[src/rtl/sar_adc_control.sv]
// sar_adc_control: successive-approximation ADC sequencer driving an R2R ladder and sampling a comparator
module sar_adc_control #(
  parameter int WIDTH = 8,
  parameter int SETTLE_CYCLES = 4
) (
  input  logic             clk,
  input  logic             rst,
  input  logic             start,
  input  logic             continuous,
  input  logic             comp_in,
  output logic [WIDTH-1:0] dac_out,
  output logic [WIDTH-1:0] result,
  output logic             result_valid,
  output logic             busy
);
  localparam int IW = (WIDTH > 1) ? $clog2(WIDTH) : 1;
  localparam logic [WIDTH-1:0] msb = WIDTH'(1) << (WIDTH - 1);
  typedef enum logic [2:0] {IDLE, SET, SETTLE, DECIDE, DONE} state_t;
  state_t state;
  logic [WIDTH-1:0] trial, onehot, decided;
  logic [IW-1:0] idx;
  logic [7:0] cnt;
  logic [1:0] sync;
  logic comp_s;
  assign comp_s = sync[1];
  // bit idx of trial is always still clear when DECIDE runs, so OR-ing sets it
  always_comb begin
    onehot = WIDTH'(1) << idx;
    decided = comp_s ? (trial | onehot) : trial;
  end
  always_ff @(posedge clk) begin
    if (rst) begin
      state <= IDLE;
      dac_out <= '0;
      result <= '0;
      result_valid <= 1'b0;
      busy <= 1'b0;
      trial <= '0;
      idx <= '0;
      cnt <= '0;
      sync <= '0;
    end else begin
      result_valid <= 1'b0;
      sync <= {sync[0], comp_in};
      case (state)
        IDLE: if (start) begin
          trial <= '0;
          idx <= IW'(WIDTH - 1);
          dac_out <= msb;
          busy <= 1'b1;
          state <= SET;
        end
        SET: begin
          cnt <= 8'(SETTLE_CYCLES - 1);
          state <= SETTLE;
        end
        SETTLE: begin
          cnt <= cnt - 8'd1;
          state <= (cnt == 8'd0) ? DECIDE : SETTLE;
        end
        DECIDE: begin
          trial <= decided;
          if (idx != '0) begin
            idx <= idx - IW'(1);
            dac_out <= decided | (onehot >> 1);
            state <= SET;
          end else begin
            result <= decided;
            dac_out <= decided;
            result_valid <= 1'b1;
            state <= DONE;
          end
        end
        DONE: if (continuous) begin
          trial <= '0;
          idx <= IW'(WIDTH - 1);
          dac_out <= msb;
          state <= SET;
        end else begin
          busy <= 1'b0;
          state <= IDLE;
        end
        default: state <= IDLE;
      endcase
    end
  end
endmodule
[config.mk]
export PLATFORM = ihp-sg13g2
export DESIGN_NAME = sar_adc_control
export DESIGN_NICKNAME = d
export VERILOG_FILES = /design/src/rtl/sar_adc_control.sv
export SDC_FILE = /design/constraint.sdc
export NUM_CORES = 1
export LEC_CHECK = 0
export ABC_AREA = 1
export BUFFER_PORTS_ARGS = -buffer_cell sg13g2_buf_1
export CORE_MARGIN = 25
export CORE_UTILIZATION = 62
export CTS_CLUSTER_SIZE = 8
export DETAILED_ROUTE_END_ITERATION = 6
export GPL_ROUTABILITY_DRIVEN = 0
export PLACE_DENSITY = 0.86
export SYNTH_ARGS = -nofsm -noshare
export SYNTH_HDL_FRONTEND = slang
export SYNTH_SLANG_ARGS = --single-unit
[constraint.sdc]
create_clock -name clk -period 1.7 [get_ports clk]
set_input_delay 0.085 -clock clk [delete_from_list [all_inputs] [get_ports clk]]
set_output_delay 0.085 -clock clk [all_outputs]
set_load 0.01 [all_outputs]
==> results of run 1 <==
==> report_power, final <==
part	internal [W]	switching [W]
Combinational	0.000117	0.000263
Sequential	0.00145	0.0000521
Clock	0.000205	0.000219
==> per-layer routing <==
metal | track usage (%) | vias to the layer above | wire length, um
Metal1 | - | 901 | -
Metal2 | 12.4 | 735 | 2810
Metal3 | 9.22 | 31 | 2870
Metal4 | 0 | 0 | 158
Metal5 | 0 | - | 0
==> kinds of logic (layout without fill, tap and decap cells) <==
group / count (synthesis) / count (layout) / synth area share [%]
AOI/OAI and AO/OA: 58 / 58 / 14.9
buffers and inverters: 40 / 78 / 8.11
DFF: 42 / 42 / 56.1
other: 1 / 42 / 0.198
and+or+nand+nor: 89 / 89 / 20.6
==> worst paths after layout <==
check | from | endpoint | slack [ns] | depth (start not counted)
max reg2reg | idx[0] | result[1] | 0.56 | 6
max | idx[0] | result[1] | 0.56 | 6
min reg2reg | sync[0] | sync[1] | 0.26 | 1
min | comp_in | sync[0] | 0.02 | 2
==> flip-flops by register name, indices dropped and copies added, names as in the netlist <==
signal / cells
cnt: 8
trial: 8
result: 8
idx: 3
sync: 2
result_valid: 1
busy: 1
state: 3
dac_out: 8
==> cell usage after synthesis, drive strengths merged <==
cell type | count | share of area (%)
tiehi | 1 | 0.20
nand3b | 2 | 0.69
nor3 | 15 | 3.7
nand2 | 25 | 5.2
a21oi | 31 | 8.1
buf | 6 | 2.2
dfrbpq | 42 | 56
nand4 | 2 | 0.59
nand3 | 13 | 3.2
nor2 | 25 | 5.4
inv | 34 | 5.9
nor2b | 5 | 1.2
o21ai | 26 | 6.4
a221oi | 1 | 0.40
and2 | 2 | 0.49
==> metrics by stage <==
step / power (W) / utilization (%)
floorplan: 0.00180 / -
global placement: 0.00188 / 74.7
detailed placement: 0.00189 / 74.7
CTS: 0.00231 / 77.7
global route: 0.00241 / 77.7
finish: 0.00231 / 77.7
==> cell type report <==
type | count | share of cell area (%)
tie cells | 42 | 7.16
flip-flops and latches | 42 | 48.3
clock inverters | 6 | 0.767
repair buffers | 29 | 4.94
clock buffers | 9 | 3.07
multi-input cells | 147 | 30.6
inverters | 34 | 5.07
==> metrics.txt, run 1 <==
Die Ht 127 um; global-route wire length before repair 9.66 mm; clk sink count 42; max incr delay on CP 0.23 ns; Worst Max-Slew Pin Slew 0.300 ns; Final #Nets 310; Ports 23; number of detailed-route iterations in the first pass 4; total grt overflow 0; Mapped Area 3670 um^2; H-tree depth 3; core area 5480 um^2; Clock Skews 0.00503 ns; hpwl dp 4.62 mm; crit path cell chain nor2_2 > nand2_2 > nor2_2 > buf_1 > o21ai_1 > a21oi_1; WP buf/inv 1; CTS tree built; Tmin final 1.14 ns; clock-pin slew on the worst setup and hold paths 0.05 ns; vias per cell 5.39; status finished, final reports clean; Post-Synthesis Cells 230; cts repair resizes 0; Synth Warn # 1; initial DRC count 40; count of cell types in the netlist 22; maximum clock path buffer count 2; die area 16100 um^2; Seq/Total Area, Yosys 56.1%; Area Overhead vs Synth 16.1%; number of well taps 0; Post-Route WL 5.84 mm; CTS buffer count 9; RSZ-0062 raised after global routing no; routed len/inst 18.9 um; Post-CTS Setup Inserts 0; worst-path fanout max 8; row cnt 19; CP top delay family simple AND/OR/NAND/NOR gates; Max Transition Viols Final 0; area occupied by multi-input gates 1300 um^2; P per Cell Area 542 nW/um^2; Starting Density 66.9%; CTS Hold Bufs 0; slowest CP cell dfrbpq_1; setup TNS 0 ns; pre-CTS setup slack 0.579 ns; Final Hold Slack 0.0160 ns; Max Cap Viol 0; CP endpoint kind flop; FF+latch area 2060 um^2; Finished Cell Area 4260 um^2; min-delay worst type input port to flop; # diodes 0; fmax 873 MHz; Non-Filler Instances 309; setup violators final 0; most frequent cells in the layout 42 x dfrbpq_1, 42 x tiehi, 35 x inv_1; Max VDD drop 6490 uV; via count 1667; Final period util 67.4%; Mean Syn Cell Area 15.9 um^2; initial antenna violation count 0; critical path class flop to flop; Buffers on Ports 22; Slew HR 88.0%; Fillers 256; Die W 127 um; Worst Path Arrival 1.24 ns; number of max-fanout violations in the final report 0; placed cell areas 4090 um^2; DRT antenna net count 0; Final Hold Fails 0; root buf cell buf_4; vias in the first global route 1722; share of cells above drive strength 1 8.09%; Clk Latency, worst-skew pair 0.22 ns; Startpoint Class flop; CP required 1.79 ns; largest net degree at the start of global routing 9; Total Routing Usage GR 5.33%; DRC Markers 0; count of state elements after synthesis 42; placed cells 294; final setup margin 0.555 ns; P_leak 92.7 nW; CP most frequent cell nor2_2
No activity file was read; power rests on OpenSTA's default activity.
==> run 2: changes to the inputs <==
--- a/config.mk
+++ b/config.mk
@@ -8,11 +8,11 @@
 export ABC_AREA = 1
 export BUFFER_PORTS_ARGS = -buffer_cell sg13g2_buf_1
 export CORE_MARGIN = 25
-export CORE_UTILIZATION = 62
+export CORE_UTILIZATION = 52
 export CTS_CLUSTER_SIZE = 8
 export DETAILED_ROUTE_END_ITERATION = 6
 export GPL_ROUTABILITY_DRIVEN = 0
-export PLACE_DENSITY = 0.86
+export PLACE_DENSITY = 0.77
 export SYNTH_ARGS = -nofsm -noshare
 export SYNTH_HDL_FRONTEND = slang
 export SYNTH_SLANG_ARGS = --single-unit
==> constraint.sdc (replaced) <==
create_clock -name clk -period 0.9 [get_ports clk]
set_input_delay 0.045 -clock clk [delete_from_list [all_inputs] [get_ports clk]]
set_output_delay 0.045 -clock clk [all_outputs]
set_load 0.01 [all_outputs]
==> metrics.txt, run 2 (synthesized netlist as in run 1, its figures left out) <==
via count 1889; number of well taps 0; WP buf/inv 2; Metal3 wire length 2.94 mm; Area Overhead vs Synth 34.4%; placed cells 332; global-route wire length before repair 11.1 mm; setup TNS -0.886 ns; Startpoint Class flop; Clock Skews 0.00377 ns; vias in the first global route 1927; Worst Max-Slew Pin Slew 0.196 ns; most frequent cells in the layout 62 x buf_1, 42 x tiehi, 34 x dfrbpq_1; Final period util 111%; Buffers on Ports 22; min-delay worst type input port to flop; vias per cell 5.23; Metal4 routed WL 258 um; CTS buffer count 9; crit path cell chain buf_2 > nor3_2 > buf_2 > nand2_2 > nor2_2 > nand4_1 > a21oi_2; Final Hold Slack 0.0419 ns; total grt overflow 0; root buf cell buf_4; H-tree depth 3; number of max-fanout violations in the final report 0; largest net degree at the start of global routing 9; Finished Core Util 74.3%; setup violators final 27; Starting Density 55.3%; number of detailed-route iterations in the first pass 4; CTS tree built; failing checks setup timing; fmax 1000 MHz; Final Hold Fails 0; leading cell type in the layout, fill and taps excluded buf_1; core area 6630 um^2; max incr delay on CP 0.20 ns; CP required 1.00 ns; hpwl dp 5.00 mm; final setup margin -0.0952 ns; maximum clock path buffer count 2; Max Transition Viols Final 0; RSZ-0062 raised after global routing yes; share of cells above drive strength 1 23.3%; Non-Filler Instances 361; critical path class flop to flop; Fillers 299; P per Cell Area 989 nW/um^2; Final #Nets 362; CP top delay family simple AND/OR/NAND/NOR gates; worst-path fanout max 3; # diodes 0; DRC Markers 0; DRT antenna net count 0; wire length on Metal2 3.71 mm; CP most frequent cell buf_2; routed len/inst 19.1 um; clk sink count 42; slowest CP cell dfrbpq_2; Max Cap Viol 0; CP endpoint kind flop; P_leak 133 nW; Post-Route WL 6.91 mm; initial antenna violation count 0; Worst Path Arrival 1.09 ns; R2R Setup Slk -0.1 ns; initial DRC count 82; Clk Latency, worst-skew pair 0.23 ns; Max VDD drop 6800 uV; Ports 23; Tmin final 0.995 ns; Die Ht 134 um; Slew HR 92.2%; row cnt 21; Total Routing Usage GR 5.44%; status finished, violations left; Die W 134 um; die area 17900 um^2; clock-pin slew on the worst setup and hold paths 0.05 ns
-- run 2: changes by cell type in the layout (fill, tap and decap cells not counted), sizes merged --
cell,before,now
dlygate4sd3,0,1
buf,38,89
-- run 2: area by class of cell --
class	instances	area, um^2	share of cell area [%]
repair buffers	81	699	14.2
clock buffers	9	131	2.65
flip-flops and latches	42	2070	42.0
clock inverters	6	32.7	0.663
inverters	34	225	4.57
tie cells	42	305	6.19
multi-input cells	147	1460	29.7
-- run 2: tightest hold or removal path: cells and delay by family --
kind,cells,cell delay (ns)
AND/OR/NAND/NOR,1,0.04
AO/OA/AOI/OAI,1,0.08
buffers and inverters,1,0.07
-- run 2: final timing paths --
check                             start  endpoint  cells after the start
worst max-delay path             cnt[0]    cnt[6]                      7
worst max register to register   cnt[0]    cnt[6]                      7
worst min register to register  sync[0]   sync[1]                      1
worst min-delay path              start      busy                      3
-- run 2: what timing repair did --
item                       in CTS  in global routing
hold endpoints to repair        1                  0
hold buffers                    1                  0
pin swaps                       6                  4
setup endpoints to repair      30                 37
gates resized for setup        26                 26
setup buffers                  10                  3
-- run 2: metrics by stage --
step                worst slack, ns  cell area, um^2  total power [W]
finish                      -0.0952             4930          0.00487
detailed placement           -0.100             4410          0.00380
global route                 -0.134             4930          0.00513
floorplan                   0.00508             3970          0.00341
CTS                         -0.0530             4790          0.00476
global placement            -0.0416             4410          0.00376
-- run 2: per-layer routing --
metal	up-vias	track usage (%)	share of wire (%)
Metal5	-	0	0
Metal2	821	13.8	54
Metal3	57	8.43	43
Metal1	1011	-	-
Metal4	0	0.104	3.7
-- run 2: where the power goes --
group          internal [W]  switching (W)  total [W]
sequential          0.00276      0.0000988    0.00285
combinational      0.000525       0.000691    0.00122
clock              0.000387       0.000417   0.000804
total               0.00367        0.00121    0.00487
==> run 3: changes to the inputs <==
==> config.mk (replaced) <==
export PLATFORM = ihp-sg13g2
export DESIGN_NAME = sar_adc_control
export DESIGN_NICKNAME = d
export VERILOG_FILES = /design/src/rtl/sar_adc_control.sv
export SDC_FILE = /design/constraint.sdc
export NUM_CORES = 1
export LEC_CHECK = 0
export ABC_AREA = 0
export BUFFER_PORTS_ARGS = -buffer_cell sg13g2_buf_1
export CORE_MARGIN = 18
export CORE_UTILIZATION = 53
export CTS_CLUSTER_SIZE = 8
export DETAILED_ROUTE_END_ITERATION = 6
export GPL_ROUTABILITY_DRIVEN = 0
export PLACE_DENSITY = 0.78
export SYNTH_ARGS = -nofsm -noshare
export SYNTH_HDL_FRONTEND = slang
export SYNTH_SLANG_ARGS = --single-unit
==> metrics.txt, run 3 <==
placed cell areas 4720 um^2; Total Routing Usage GR 6.67%; most frequent cells in the layout 60 x buf_1, 42 x tiehi, 38 x dfrbpq_1; routed len/inst 19.9 um; Final Hold Slack 0.127 ns; cell taking the most area after synthesis dfrbpq_1; share of cells above drive strength 1 18.8%; setup violators final 33; hpwl dp 5.18 mm; Post-Route WL 7.18 mm; Internal 0.00433 W; largest family of logic cells by synthesized area simple AND/OR/NAND/NOR gates; status finished, violations left; Seq pwr share 51.4%; Max VDD drop 5670 uV; mux cell area share after synthesis 0.912%; die area 15000 um^2; total grt overflow 0; Final period util 110%; Final #Nets 362; clock share of power 13.5%; Clk Latency, worst-skew pair 0.23 ns; H-tree depth 3; Post-synth top cells 42 x dfrbpq_1, 23 x nor2_1, 21 x a21oi_1; min-delay worst type input port to flop; Starting Density 55.4%; Slew HR 91.7%; CTS tree built; Area Overhead vs Synth 29.7%; Mapped Area 3980 um^2; CTS buffer count 9; combinational share of power 35.0%; vias in the first global route 2034; initial DRC count 85; clock-pin slew on the worst setup and hold paths 0.05 ns; Synth Warn # 1; Top FF cell, synth dfrbpq_1; Worst Max-Slew Pin Slew 0.208 ns; largest net degree at the start of global routing 9; leading cell type in the layout, fill and taps excluded buf_1; core area 7190 um^2; Die W 123 um; post-synthesis compound-gate area fraction 12.9%; Seq/Total Area, Yosys 51.7%; DRT antenna net count 0; fmax 1010 MHz; pre-CTS setup slack -0.0881 ns; worst-path fanout max 5; Max Transition Viols Final 0; number of well taps 0; row cnt 22; RSZ-0062 raised after global routing yes; Clock Skews 0.00438 ns; setup TNS -1.71 ns; XOR/XNOR share of the synthesized area 0.365%; Die Ht 123 um; clk sink count 42; switch share 27.5%; global-route wire length before repair 11.5 mm; Tmin final 0.993 ns; root buf cell buf_4; count leader, synth dfrbpq_1; final setup margin -0.0928 ns; via count 2000; count of state elements after synthesis 42; maximum clock path buffer count 2; CP endpoint kind flop; simple-gate share of the synthesized area 28.5%; number of max-fanout violations in the final report 0; Final Hold Fails 0; critical path class flop to flop; initial antenna violation count 0; P per Cell Area 1160 nW/um^2; count of cell types in the netlist 33; Post-Synthesis Cells 235; # diodes 0; switching pwr 0.00164 W; Hold Crit Depth 4; Worst Path Arrival 1.11 ns; Ports 23; vias per cell 5.54; Mean Syn Cell Area 16.9 um^2; P_leak 155 nW; Max Cap Viol 0; DRC Markers 0; Buffers on Ports 22; CP required 1.01 ns; Startpoint Class flop; top cells by area, synth dfrbpq_1 52%, a21oi_1 4.8%, nor3_1 4.6%; R2R depth 6; failing checks setup timing; post-synth top area share 51.7%; number of detailed-route iterations in the first pass 4; Finished Cell Area 5160 um^2
==> run 3: changes by cell type after synthesis, sizes merged, moves of 10 or more <==
cell,before,now
a21oi,31,21
o21ai,26,14
nand2,25,12
inv,34,5
nor3,15,27
nand2b,0,10
==> run 3: worst paths after layout <==
check | start | to | slack, ns
worst max-delay path | state[2] | dac_out[3] | -0.09
worst min-delay path | rst | trial[0] | 0.13
worst max register to register | state[2] | dac_out[3] | -0.09
worst min register to register | sync[0] | sync[1] | 0.26
==> run 3: cell type report <==
type | instances | area [um^2]
inverter | 5 | 27.2
fill | 344 | 2020
timing repair buffer | 83 | 793
clock buffer | 9 | 131
sequential | 42 | 2060
multi-input combinational | 174 | 1810
clock inverter | 6 | 32.7
tie | 42 | 305
==> run 3: per-layer routing <==
metal | up-vias | GRT usage, % | wire length (um)
Metal1 | 1062 | - | -
Metal2 | 894 | 16.2 | 3770
Metal3 | 42 | 11.1 | 3240
Metal4 | 2 | 0 | 162
Metal5 | - | 0 | 8
==> run 3: repair_timing <==
action                     CTS  global route
setup buffers                5             3
setup endpoints to repair   36            39
pin swaps                   31            22
hold buffers                 1             0
hold endpoints to repair     1             0
gates resized for setup     19            21
==> run 3: power by group through the flow <==
stage          Sequential, W  Combinational, W  Clock (W)
6_report             0.00307           0.00209   0.000808
5_1_grt              0.00309           0.00227   0.000908
4_1_cts              0.00305           0.00187   0.000826
3_5_place_dp         0.00308           0.00171          0
3_3_place_gp         0.00308           0.00169          0
2_1_floorplan        0.00305           0.00125          0
==> run 3: cell families after synthesis <==
| logic type | after synthesis |
|---|---|
| AND/OR/NAND/NOR | 121 |
| AO/OA/AOI/OAI | 50 |
| flip-flops | 42 |
| buffers and inverters | 18 |
| multiplexers | 2 |
| XOR/XNOR | 1 |
| other | 1 |
==> run 3: critical path, cell delays in order (launching register included) <==
cell,delay (ns)
dfrbpq_2,0.21
nand3b_1,0.10
buf_1,0.09
o21ai_1,0.05
buf_2,0.11
nor3_2,0.16
a21o_1,0.15
==> run 3: through the flow <==
stage | utilization (%) | instances | total power [W]
5_1_grt | 71.8 | 361 | 0.00627
4_1_cts | 69.9 | 359 | 0.00575
3_5_place_dp | 65.6 | 338 | 0.00480
3_3_place_gp | 65.6 | 338 | 0.00477
6_report | 71.8 | 361 | 0.00597
2_1_floorplan | - | 276 | 0.00430
